==> config.mk <==
export PLATFORM = asap7
export DESIGN_NAME = fifo_uart_tx
export DESIGN_NICKNAME = d
export VERILOG_FILES = /design/src/rtl/fifo_uart_tx.sv
export SDC_FILE = /design/constraint.sdc
export NUM_CORES = 1
export LEC_CHECK = 0
export ABC_CLOCK_PERIOD_IN_PS = 455
export BUFFER_PORTS_ARGS = -buffer_cell BUFx2_ASAP7_75t_R
export CELL_PAD_IN_SITES_DETAIL_PLACEMENT = 2
export CELL_PAD_IN_SITES_GLOBAL_PLACEMENT = 2
export CORE_UTILIZATION = 39
export CORNER = WC
export DETAILED_ROUTE_END_ITERATION = 16
export GPL_TIMING_DRIVEN = 0
export MAX_ROUTING_LAYER = M5
export PLACE_DENSITY = 0.91
export SLEW_MARGIN = 20
export SYNTH_ARGS = -nofsm -noshare
export SYNTH_HDL_FRONTEND = slang
export SYNTH_SLANG_ARGS = --single-unit
==> constraint.sdc <==
# times in ps, capacitances in fF
create_clock -name clk -period 455 [get_ports clk]
set_input_delay 45.5 -clock clk [delete_from_list [all_inputs] [get_ports clk]]
set_output_delay 45.5 -clock clk [all_outputs]
set_load 2 [all_outputs]
==> src/rtl/fifo_uart_tx.sv <==
// fifo_uart_tx: drains the byte FIFO and serialises each byte as a UART frame.
// Frame layout: start (0), 8 data bits LSB-first, [even parity], stop (1).
// Optional feature: define FIFO_UART_TX_PARITY_EN to insert the even-parity bit.
// Every bit holds txd for CLKS_PER_BIT clocks. All outputs are registered.
module fifo_uart_tx #(
   parameter int CLKS_PER_BIT = 16
) (
   input  logic       clk,
   input  logic       clrn,
   input  logic       fifo_ready,
   input  logic [7:0] fifo_data,
   output logic       fifo_read,
   output logic       txd,
   output logic       busy
);

   localparam int CNT_W = (CLKS_PER_BIT > 2) ? $clog2(CLKS_PER_BIT) : 1;
   localparam logic [CNT_W-1:0] CNT_LAST = CNT_W'(CLKS_PER_BIT - 1);

`ifdef FIFO_UART_TX_PARITY_EN
   typedef enum logic [2:0] {
      ST_IDLE   = 3'd0,
      ST_START  = 3'd1,
      ST_DATA   = 3'd2,
      ST_PARITY = 3'd3,
      ST_STOP   = 3'd4
   } state_t;
`else
   typedef enum logic [2:0] {
      ST_IDLE  = 3'd0,
      ST_START = 3'd1,
      ST_DATA  = 3'd2,
      ST_STOP  = 3'd4
   } state_t;
`endif

   state_t           state_reg, state_next;
   logic [CNT_W-1:0] baud_cnt_reg, baud_cnt_next;
   logic [2:0]       bit_idx_reg, bit_idx_next;
   logic [7:0]       shift_reg, shift_next;
   logic             txd_reg, txd_next;
   logic             busy_reg, busy_next;
   logic             fifo_read_reg, fifo_read_next;
   logic             baud_last;

   assign baud_last = (baud_cnt_reg == CNT_LAST);

   // State and output registers; clrn abandons any frame in flight.
   always_ff @(posedge clk or negedge clrn) begin
      if (!clrn) begin
         state_reg     <= ST_IDLE;
         baud_cnt_reg  <= '0;
         bit_idx_reg   <= 3'd0;
         shift_reg     <= 8'd0;
         txd_reg       <= 1'b1;
         busy_reg      <= 1'b0;
         fifo_read_reg <= 1'b0;
      end else begin
         state_reg     <= state_next;
         baud_cnt_reg  <= baud_cnt_next;
         bit_idx_reg   <= bit_idx_next;
         shift_reg     <= shift_next;
         txd_reg       <= txd_next;
         busy_reg      <= busy_next;
         fifo_read_reg <= fifo_read_next;
      end
   end

   // Next-state logic: latch on fifo_ready in IDLE, then step one bit per baud period.
   always_comb begin
      state_next     = state_reg;
      baud_cnt_next  = baud_cnt_reg;
      bit_idx_next   = bit_idx_reg;
      shift_next     = shift_reg;
      txd_next       = txd_reg;
      busy_next      = busy_reg;
      fifo_read_next = 1'b0;

      case (state_reg)
         ST_IDLE: begin
            txd_next      = 1'b1;
            busy_next     = 1'b0;
            baud_cnt_next = '0;
            bit_idx_next  = 3'd0;
            if (fifo_ready) begin
               // The byte is captured here only; later fifo_data changes are ignored.
               shift_next     = fifo_data;
               fifo_read_next = 1'b1;
               txd_next       = 1'b0;
               busy_next      = 1'b1;
               state_next     = ST_START;
            end
         end

         ST_START: begin
            if (baud_last) begin
               baud_cnt_next = '0;
               bit_idx_next  = 3'd0;
               txd_next      = shift_reg[0];
               state_next    = ST_DATA;
            end else begin
               baud_cnt_next = baud_cnt_reg + CNT_W'(1);
            end
         end

         ST_DATA: begin
            if (baud_last) begin
               baud_cnt_next = '0;
               if (bit_idx_reg == 3'd7) begin
`ifdef FIFO_UART_TX_PARITY_EN
                  txd_next   = ^shift_reg;
                  state_next = ST_PARITY;
`else
                  txd_next   = 1'b1;
                  state_next = ST_STOP;
`endif
               end else begin
                  bit_idx_next = bit_idx_reg + 3'd1;
                  txd_next     = shift_reg[bit_idx_reg + 3'd1];
               end
            end else begin
               baud_cnt_next = baud_cnt_reg + CNT_W'(1);
            end
         end

`ifdef FIFO_UART_TX_PARITY_EN
         ST_PARITY: begin
            if (baud_last) begin
               baud_cnt_next = '0;
               txd_next      = 1'b1;
               state_next    = ST_STOP;
            end else begin
               baud_cnt_next = baud_cnt_reg + CNT_W'(1);
            end
         end
`endif

         ST_STOP: begin
            if (baud_last) begin
               baud_cnt_next = '0;
               txd_next      = 1'b1;
               busy_next     = 1'b0;
               state_next    = ST_IDLE;
            end else begin
               baud_cnt_next = baud_cnt_reg + CNT_W'(1);
            end
         end

         default: begin
            state_next    = ST_IDLE;
            baud_cnt_next = '0;
            bit_idx_next  = 3'd0;
            txd_next      = 1'b1;
            busy_next     = 1'b0;
         end
      endcase
   end

   assign fifo_read = fifo_read_reg;
   assign txd       = txd_reg;
   assign busy      = busy_reg;

endmodule
==> results.json, run 1 <==
{
  "status": "completed",
  "max_clock_freq_mhz": 2400,
  "tns_ps": 0,
  "layout.cells.non_filler": 208,
  "seqCellArea_sq_um": 7.96,
  "clk_pin_slew_worst_paths_ps": 59,
  "largest_reg_flops": 8,
  "fin_crit_sh": 0.916,
  "skew_ps": 7.92,
  "multi_input_area_sq_um": 7.26,
  "worst_pin_slew_ps": 147,
  "row_count": 23,
  "postCtsSetupBuffers": 0,
  "area_growth_pct": 24.6,
  "async_reset_ff_frac": 1.00,
  "ir_drop_v": 0.00209,
  "p_per_area_mw_per_mm2": 8050,
  "overflow": 0,
  "endpoint_kind": "register",
  "htree_levels": 1,
  "synth.cell_area_sq_um": 16.4,
  "arrival_ps": 462,
  "syn_inst": 117,
  "initial_core_util": 0.412,
  "yosys-top-cells-area": "DFFASRHQNx1 48%, AO21x1 8.5%, AND3x1 5.3%",
  "crit_required_ps": 500,
  "power_uw": 165,
  "setup_viol": 0,
  "synth_top_area_frac": 0.484,
  "grt_max_degree": 22,
  "route.detailed.drc": 0,
  "crit_type": "register to register",
  "drv_slew": 0,
  "worstReg2RegStart": "state_reg[2]$_DFFE_PN0P_",
  "io_buffers": 13,
  "yosysSeqAreaShare": 0.484,
  "synth_area_per_cell_sq_um": 0.141,
  "vias": 1194,
  "synth_ff_type": "DFFASRHQNx1",
  "core_sq_um": 39.9,
  "cts-hold-fix-buffers": 8,
  "post-route-min-period_ps": 417,
  "final_area_sq_um": 20.5,
  "drt-pass1-iter-count": 3,
  "layout-drive-gt1-share": 0.321,
  "final_net_count": 174,
  "relSlewSlack": 0.539,
  "drt_iter0_drc": 39,
  "gp_congestion": 0.514,
  "synth_warnings": 1,
  "holdWs_ps": 4.07,
  "cts_tree": "built",
  "grt_pass1_wl_um": 650,
  "die_x_um": 8.49,
  "hpwlAfterDp_um": 257,
  "dp_cells": 196,
  "hold_violations": 0,
  "fillCellCount": 274,
  "final_common_cell": "BUFx2",
  "hp-class": "primary input to async pin",
  "yosys_register_bits": 21,
  "viasPerCell": 5.74,
  "finalWirelength_um": 391,
  "routedWlPerCell_um": 1.88,
  "leakagePower_nw": 196,
  "worstSetupStartpoint": "state_reg[2]$_DFFE_PN0P_",
  "rsz0062_at_grt": "no",
  "place_area_sq_um": 19.6,
  "cts_root_buf": "BUFx2",
  "drtAntennaViolNets": 0,
  "cts_buffers": 3,
  "ys_types": 25,
  "dieArea_sq_um": 72.1,
  "critPathMaxFanout": 10,
  "grt_pass1_vias": 1323,
  "startpoint_type": "register",
  "antennaDiodeCount": 0,
  "cts-resized-gates": 0,
  "cts_buffer_depth": 2,
  "max_cap_violations": 0,
  "cts_num_sinks": 21,
  "grt_use_total": 0.0981,
  "die_h_um": 8.49,
  "ioPinCount": 14,
  "insertion_delay_ps": 72,
  "synthDominantAreaCellType": "DFFASRHQNx1",
  "final_cell_mix": "28 x BUFx2, 21 x DFFASRHQNx1, 21 x TIEHIx1"
}
==> layout make-up <==
| cell class | instances | share of cell area |
|---|---|---|
| repair buffers | 21 | 0.0747 |
| clock buffers | 4 | 0.0142 |
| plain buffers | 7 | 0.0320 |
| well taps | 46 | 0.0655 |
| multi-input cells | 76 | 0.354 |
| inverters | 12 | 0.0256 |
| tie cells | 21 | 0.0448 |
| flip-flops and latches | 21 | 0.389 |
==> worst max-delay path: stages, from the launching register on <==
cell,delay [ps]
DFFASRHQNx1,133
AND2x2,60
AND3x1,40
BUFx2,60
BUFx3,58
AO21x1,35
==> cells in the mapped netlist, types with 3 or more instances <==
library cell  number
AND2x2             8
AND3x1            10
AO21x1            16
AO32x1             3
BUFx2              3
DFFASRHQNx1       21
INVx1             12
NAND2x1            5
NOR2x1            10
OA21x2             5
OR3x1              4
OR4x1              3
==> where the power goes <==
part / total, mW / internal [mW] / leakage (nW) / switching (mW)
combinational: 0.0722 / 0.0388 / 145 / 0.0332
sequential: 0.0724 / 0.0603 / 46.9 / 0.0121
clock: 0.0203 / 0.00698 / 3.77 / 0.0133
total: 0.165 / 0.106 / 196 / 0.0586
==> per-layer routing <==
layer	GRT usage	routed length, um
M7	-	0
M6	-	0
M5	0.0238	13
M4	0.0203	27
M3	0.164	204
M2	0.155	147
==> final timing paths <==
path	to	slack, ps	cells past startpoint
min	fifo_read$_DFF_PN0_	4	2
max reg2reg	shift_reg[2]$_DFFE_PN0P_	38	5
min in group clk	shift_reg[0]$_DFFE_PN0P_	12	4
max	shift_reg[2]$_DFFE_PN0P_	38	5
min reg2reg	txd$_DFFE_PN1P_	113	2
max in group asynchronous	txd$_DFFE_PN1P_	368	2
==> through the flow <==
stage               utilization  worst slack [ps]
floorplan                     -              77.1
global placement          0.491              61.0
detailed placement        0.491              51.3
CTS                       0.513              43.3
global route              0.513              28.9
finish                    0.513              38.1
==> kinds of logic (layout without fill, tap and decap cells) <==
family	count (synthesis)	count (layout)	share of synthesized area
AO/OA/AOI/OAI	30	30	0.184
buffers and inverters	19	44	0.0718
flip-flops	21	21	0.484
XOR/XNOR	2	2	0.0195
AND/OR/NAND/NOR	44	44	0.238
other	1	21	0.00266
Note: power is estimated with default switching activity, not from simulation.
==> run 2: changes to the inputs <==
Settings changed: PLACE_DENSITY 0.91 to not set, PLACE_DENSITY_LB_ADDON set to 0.1, RECOVER_POWER set to 50.
==> run 2 against run 1 <==
Against the previous run: combinational power is 2% lower; design area did not move; routed wire length is 9.5% lower; critical path depth did not move; cell count is the same; via count fell by 1.2%; utilization unchanged; power is 1.6% lower; sequential share of layout area is the same; hold slack better by 3.6 ps; register-to-register slack improved by 11 ps; clock skew shrank 1.3 ps.
==> results.json, run 2 (synthesis results as in run 1) <==
{
  "status": "completed",
  "hp-class": "primary input to async pin",
  "grt-busiest-layer": "M3",
  "arrival_ps": 450,
  "route.detailed.drc": 0,
  "grt_use_m4": 0.0226,
  "setup_viol": 0,
  "layout.cells.non_filler": 208,
  "core_sq_um": 39.9,
  "vias": 1180,
  "cts_num_sinks": 21,
  "die_x_um": 8.49,
  "final_common_cell": "BUFx2",
  "m2_usage": 0.142,
  "startpoint_type": "register",
  "drt-pass1-iter-count": 4,
  "grt.m3_usage": 0.157,
  "crit_path_top_delay_cell": "DFFASRHQNx1",
  "skew_ps": 6.62,
  "final_cell_mix": "28 x BUFx2, 21 x DFFASRHQNx1, 21 x TIEHIx1",
  "hold_violations": 0,
  "post-route-min-period_ps": 405,
  "grt_pass1_vias": 1218,
  "cts_tree": "built",
  "fin_ws_ps": 49.5,
  "dp_cells": 196,
  "relSlewSlack": 0.557,
  "crit_buf_inv": 2,
  "p_per_area_mw_per_mm2": 7920,
  "htree_levels": 1,
  "postCtsSetupBuffers": 0,
  "fin_crit_sh": 0.891,
  "grt_pass1_wl_um": 612,
  "largest_reg_flops": 8,
  "cts_root_buf": "BUFx2",
  "drv_slew": 0,
  "grt_max_degree": 22,
  "max_stage_delay_ps": 129,
  "cts_buffer_depth": 2,
  "worst_pin_slew_ps": 142,
  "viasPerCell": 5.67,
  "initial_core_util": 0.412,
  "dieArea_sq_um": 72.1,
  "row_count": 23,
  "io_buffers": 13,
  "max_cap_violations": 0,
  "cts_buffers": 3,
  "tns_ps": 0,
  "finalWirelength_um": 354,
  "layout-drive-gt1-share": 0.321,
  "path_cells": "AND2x2, AND3x1, BUFx2, BUFx3, AO21x1",
  "leakagePower_nw": 196,
  "pre_cts_ws_ps": 57.3,
  "crit_type": "register to register",
  "final_net_count": 174,
  "insertion_delay_ps": 70,
  "critPathMaxFanout": 10,
  "routedWlPerCell_um": 1.70,
  "cts-resized-gates": 0,
  "drt_iter0_drc": 58,
  "ioPinCount": 14,
  "crit_required_ps": 500,
  "area_growth_pct": 24.6,
  "rsz0062_at_grt": "no",
  "grt_use_total": 0.0916,
  "overflow": 0,
  "die_h_um": 8.49,
  "max_clock_freq_mhz": 2470,
  "crit_family": "flip-flops",
  "hpwlAfterDp_um": 237,
  "drtAntennaViolNets": 0,
  "clk_pin_slew_worst_paths_ps": 54,
  "antennaDiodeCount": 0,
  "ir_drop_v": 0.00236,
  "endpoint_kind": "register",
  "gp_congestion": 0.506
}
[run 2: cell counts in the layout (fill, tap and decap cells not counted)]
No cell type changed its count.
[run 2: path summary, 6_finish.rpt]
| check | start | endpoint | slack [ps] | cells past startpoint |
|---|---|---|---|---|
| setup reg to reg | state_reg[2]$_DFFE_PN0P_ | shift_reg[6]$_DFFE_PN0P_ | 50 | 5 |
| hold / removal | clrn | busy$_DFFE_PN0P_ | 8 | 2 |
| min in group clk | fifo_data[0] | shift_reg[0]$_DFFE_PN0P_ | 18 | 4 |
| max in group asynchronous | clrn | txd$_DFFE_PN1P_ | 370 | 2 |
| hold reg to reg | shift_reg[0]$_DFFE_PN0P_ | shift_reg[0]$_DFFE_PN0P_ | 106 | 2 |
| setup / recovery | state_reg[2]$_DFFE_PN0P_ | shift_reg[6]$_DFFE_PN0P_ | 50 | 5 |
[run 2: stage by stage]
stage | utilization | hold WS [ps] | power (mW) | instance area [sq um]
final | 0.513 | 7.68 | 0.162 | 20.5
after global routing | 0.513 | 9.28 | 0.170 | 20.5
after CTS | 0.513 | 9.86 | 0.162 | 20.5
after detailed placement | 0.491 | 76.4 | 0.142 | 19.6
after global placement | 0.491 | 77.0 | 0.140 | 19.6
after floorplan | - | 2.66 | 0.130 | 17.3
[run 2: what timing repair did]
item | in CTS | in global routing
setup endpoints to repair | 0 | 0
hold buffers | 8 | 0
hold endpoints to repair | 27 | 0
[run 2: report_power, final]
group	leakage, nW	switching [mW]	internal (mW)
Sequential	46.9	0.0115	0.0603
Combinational	145	0.0318	0.0388
Clock	3.77	0.0126	0.00698
Total	196	0.0559	0.106
[run 2: final cells by class]
class                           instances  area [sq um]
Timing Repair Buffer                   21          1.53
Multi-Input combinational cell         76          7.26
Tie cell                               21         0.919
Fill cell                             283          19.4
Sequential cell                        21          7.96
Buffer                                  7         0.656
Inverter                               12         0.525
Tap cell                               46          1.34
Clock buffer                            4         0.292
[run 2: worst register-to-register path: cells and delay by family, from the launching register on]
kind | cells | stage delay, ps
AOI/OAI and AO/OA | 1 | 36
and+or+nand+nor | 2 | 100
DFF | 1 | 129
buffers and inverters | 2 | 115
[run 2: routing by layer]
metal	share of wire	wire length (um)	vias to the layer above
M1	-	-	462
M4	0.056	20	12
M6	0	0	0
M5	0.020	7	0
M3	0.55	195	42
M7	0	0	-
M2	0.36	129	664
==> run 3: changes to the inputs <==
Settings changed: CELL_PAD_IN_SITES_DETAIL_PLACEMENT 2 to 1, CELL_PAD_IN_SITES_GLOBAL_PLACEMENT 2 to 1, CORE_UTILIZATION 39 to 45.
==> run 3 against run 2 <==
Against the previous run: power rose by 3.6%; sequential power rose by 0.6%; non-clock buffer count did not move; critical path type unchanged; largest power group unchanged.
==> results.json, run 3 (synthesis results as in run 1) <==
{
  "status": "completed",
  "dieArea_sq_um": 64.7,
  "switching_share": 0.334,
  "vias": 1187,
  "drv_slew": 0,
  "holdWs_ps": 6.03,
  "postCtsSetupBuffers": 0,
  "hpwlAfterDp_um": 231,
  "p_per_area_mw_per_mm2": 8170,
  "htree_levels": 1,
  "area_growth_pct": 25.0,
  "die_x_um": 8.05,
  "rsz0062_at_grt": "no",
  "relSlewSlack": 0.557,
  "insertion_delay_ps": 71,
  "wl_m4_um": 15,
  "drt-pass1-iter-count": 2,
  "skew_ps": 7.54,
  "route.detailed.drc": 0,
  "largest_reg_flops": 8,
  "leakagePower_nw": 199,
  "fillCellCount": 274,
  "crit_type": "register to register",
  "dr.max_layer_used": "M5",
  "cts_num_sinks": 21,
  "cts-resized-gates": 0,
  "drtAntennaViolNets": 0,
  "final_cell_mix": "27 x BUFx2, 21 x DFFASRHQNx1, 21 x TIEHIx1",
  "cts_buffer_depth": 2,
  "layout.cells.non_filler": 206,
  "startpoint_type": "register",
  "wl_m3_um": 159,
  "antennaDiodeCount": 0,
  "internal_power_uw": 112,
  "layout-drive-gt1-share": 0.321,
  "grt_use_total": 0.0814,
  "m2_length_um": 119,
  "crit_required_ps": 525,
  "core_sq_um": 35.6,
  "ir_drop_v": 0.00247,
  "viasPerCell": 5.76,
  "power.switching_uw": 56.2,
  "final_net_count": 174,
  "hp-class": "primary input to async pin",
  "critPathMaxFanout": 10,
  "initial_core_util": 0.462,
  "gp_congestion": 0.518,
  "clk_pin_slew_worst_paths_ps": 60,
  "endpoint_kind": "register",
  "cts-hold-fix-buffers": 8,
  "max_clock_freq_mhz": 2450,
  "grt_pass1_wl_um": 529,
  "cts_tree": "built",
  "hold_violations": 0,
  "utilization": 0.577,
  "post-route-min-period_ps": 407,
  "setup_viol": 0,
  "final_common_cell": "BUFx2",
  "tns_ps": 0,
  "combPwrFrac": 0.414,
  "worst_pin_slew_ps": 142,
  "routedWlPerCell_um": 1.48,
  "cts_buffers": 3,
  "overflow": 0,
  "clkPwrFrac": 0.156,
  "grt_max_degree": 22,
  "ioPinCount": 14,
  "dp_cells": 194,
  "die_h_um": 8.05,
  "io_buffers": 13,
  "finalWirelength_um": 305,
  "grt_pass1_vias": 1237,
  "fin_crit_sh": 0.895,
  "cts_root_buf": "BUFx2",
  "row_count": 22,
  "arrival_ps": 478,
  "p_seq_frac": 0.430,
  "max_cap_violations": 0,
  "drt_iter0_drc": 27
}
## run 3: changes by cell type in the layout (fill, tap and decap cells not counted)
cell	change
BUFx10	+1
BUFx2	-1
## run 3: cell type report
class                           count  area [sq um]  share of cell area
Tie cell                           21         0.919              0.0447
Tap cell                           44          1.28              0.0624
Multi-Input combinational cell     76          7.26               0.353
Buffer                              7         0.656              0.0319
Timing Repair Buffer               21          1.53              0.0745
Clock buffer                        4         0.423              0.0206
Inverter                           12         0.525              0.0255
Sequential cell                    21          7.96               0.387
## run 3: power groups by stage
stage	clock network (mW)	registers, mW	logic [mW]
6_report	0.0261	0.0723	0.0696
2_1_floorplan	0	0.0714	0.0587
5_1_grt	0.0272	0.0731	0.0730
3_5_place_dp	0	0.0735	0.0684
4_1_cts	0.0261	0.0723	0.0697
3_3_place_gp	0	0.0730	0.0671
## run 3: critical path: stages, from the launching register on
cell and delay (ps):
DFFASRHQNx1 129, OR4x1 71, BUFx6f 36, AO32x1 56, AO21x1 41, OR3x1 45
OA21x2 27
## run 3: worst paths after layout
path	slack, ps	startpoint	to	depth (start not counted)
worst max register to register	48	baud_cnt_reg[0]$_DFF_PN0_	bit_idx_reg[1]$_DFFE_PN0P_	6
max in group asynchronous	373	clrn	txd$_DFFE_PN1P_	2
min in group clk	11	fifo_data[0]	shift_reg[0]$_DFFE_PN0P_	4
worst max-delay path	48	baud_cnt_reg[0]$_DFF_PN0_	bit_idx_reg[1]$_DFFE_PN0P_	6
worst min-delay path	6	clrn	bit_idx_reg[0]$_DFFE_PN0P_	2
worst min register to register	106	shift_reg[0]$_DFFE_PN0P_	shift_reg[0]$_DFFE_PN0P_	2
## run 3: per-layer routing
metal,vias to the layer above,track usage
M1,462,-
M2,666,0.131
M3,46,0.133
M4,13,0.0189
M5,0,0.0205
M6,0,-
M7,-,-
## run 3: per-stage QoR
stage	power (mW)	worst slack [ps]	cell area, sq um
after floorplan	0.130	77.1	17.3
after global placement	0.140	63.2	19.6
after detailed placement	0.142	59.8	19.6
after CTS	0.168	49.0	20.6
after global routing	0.173	36.3	20.6
final	0.168	47.6	20.6
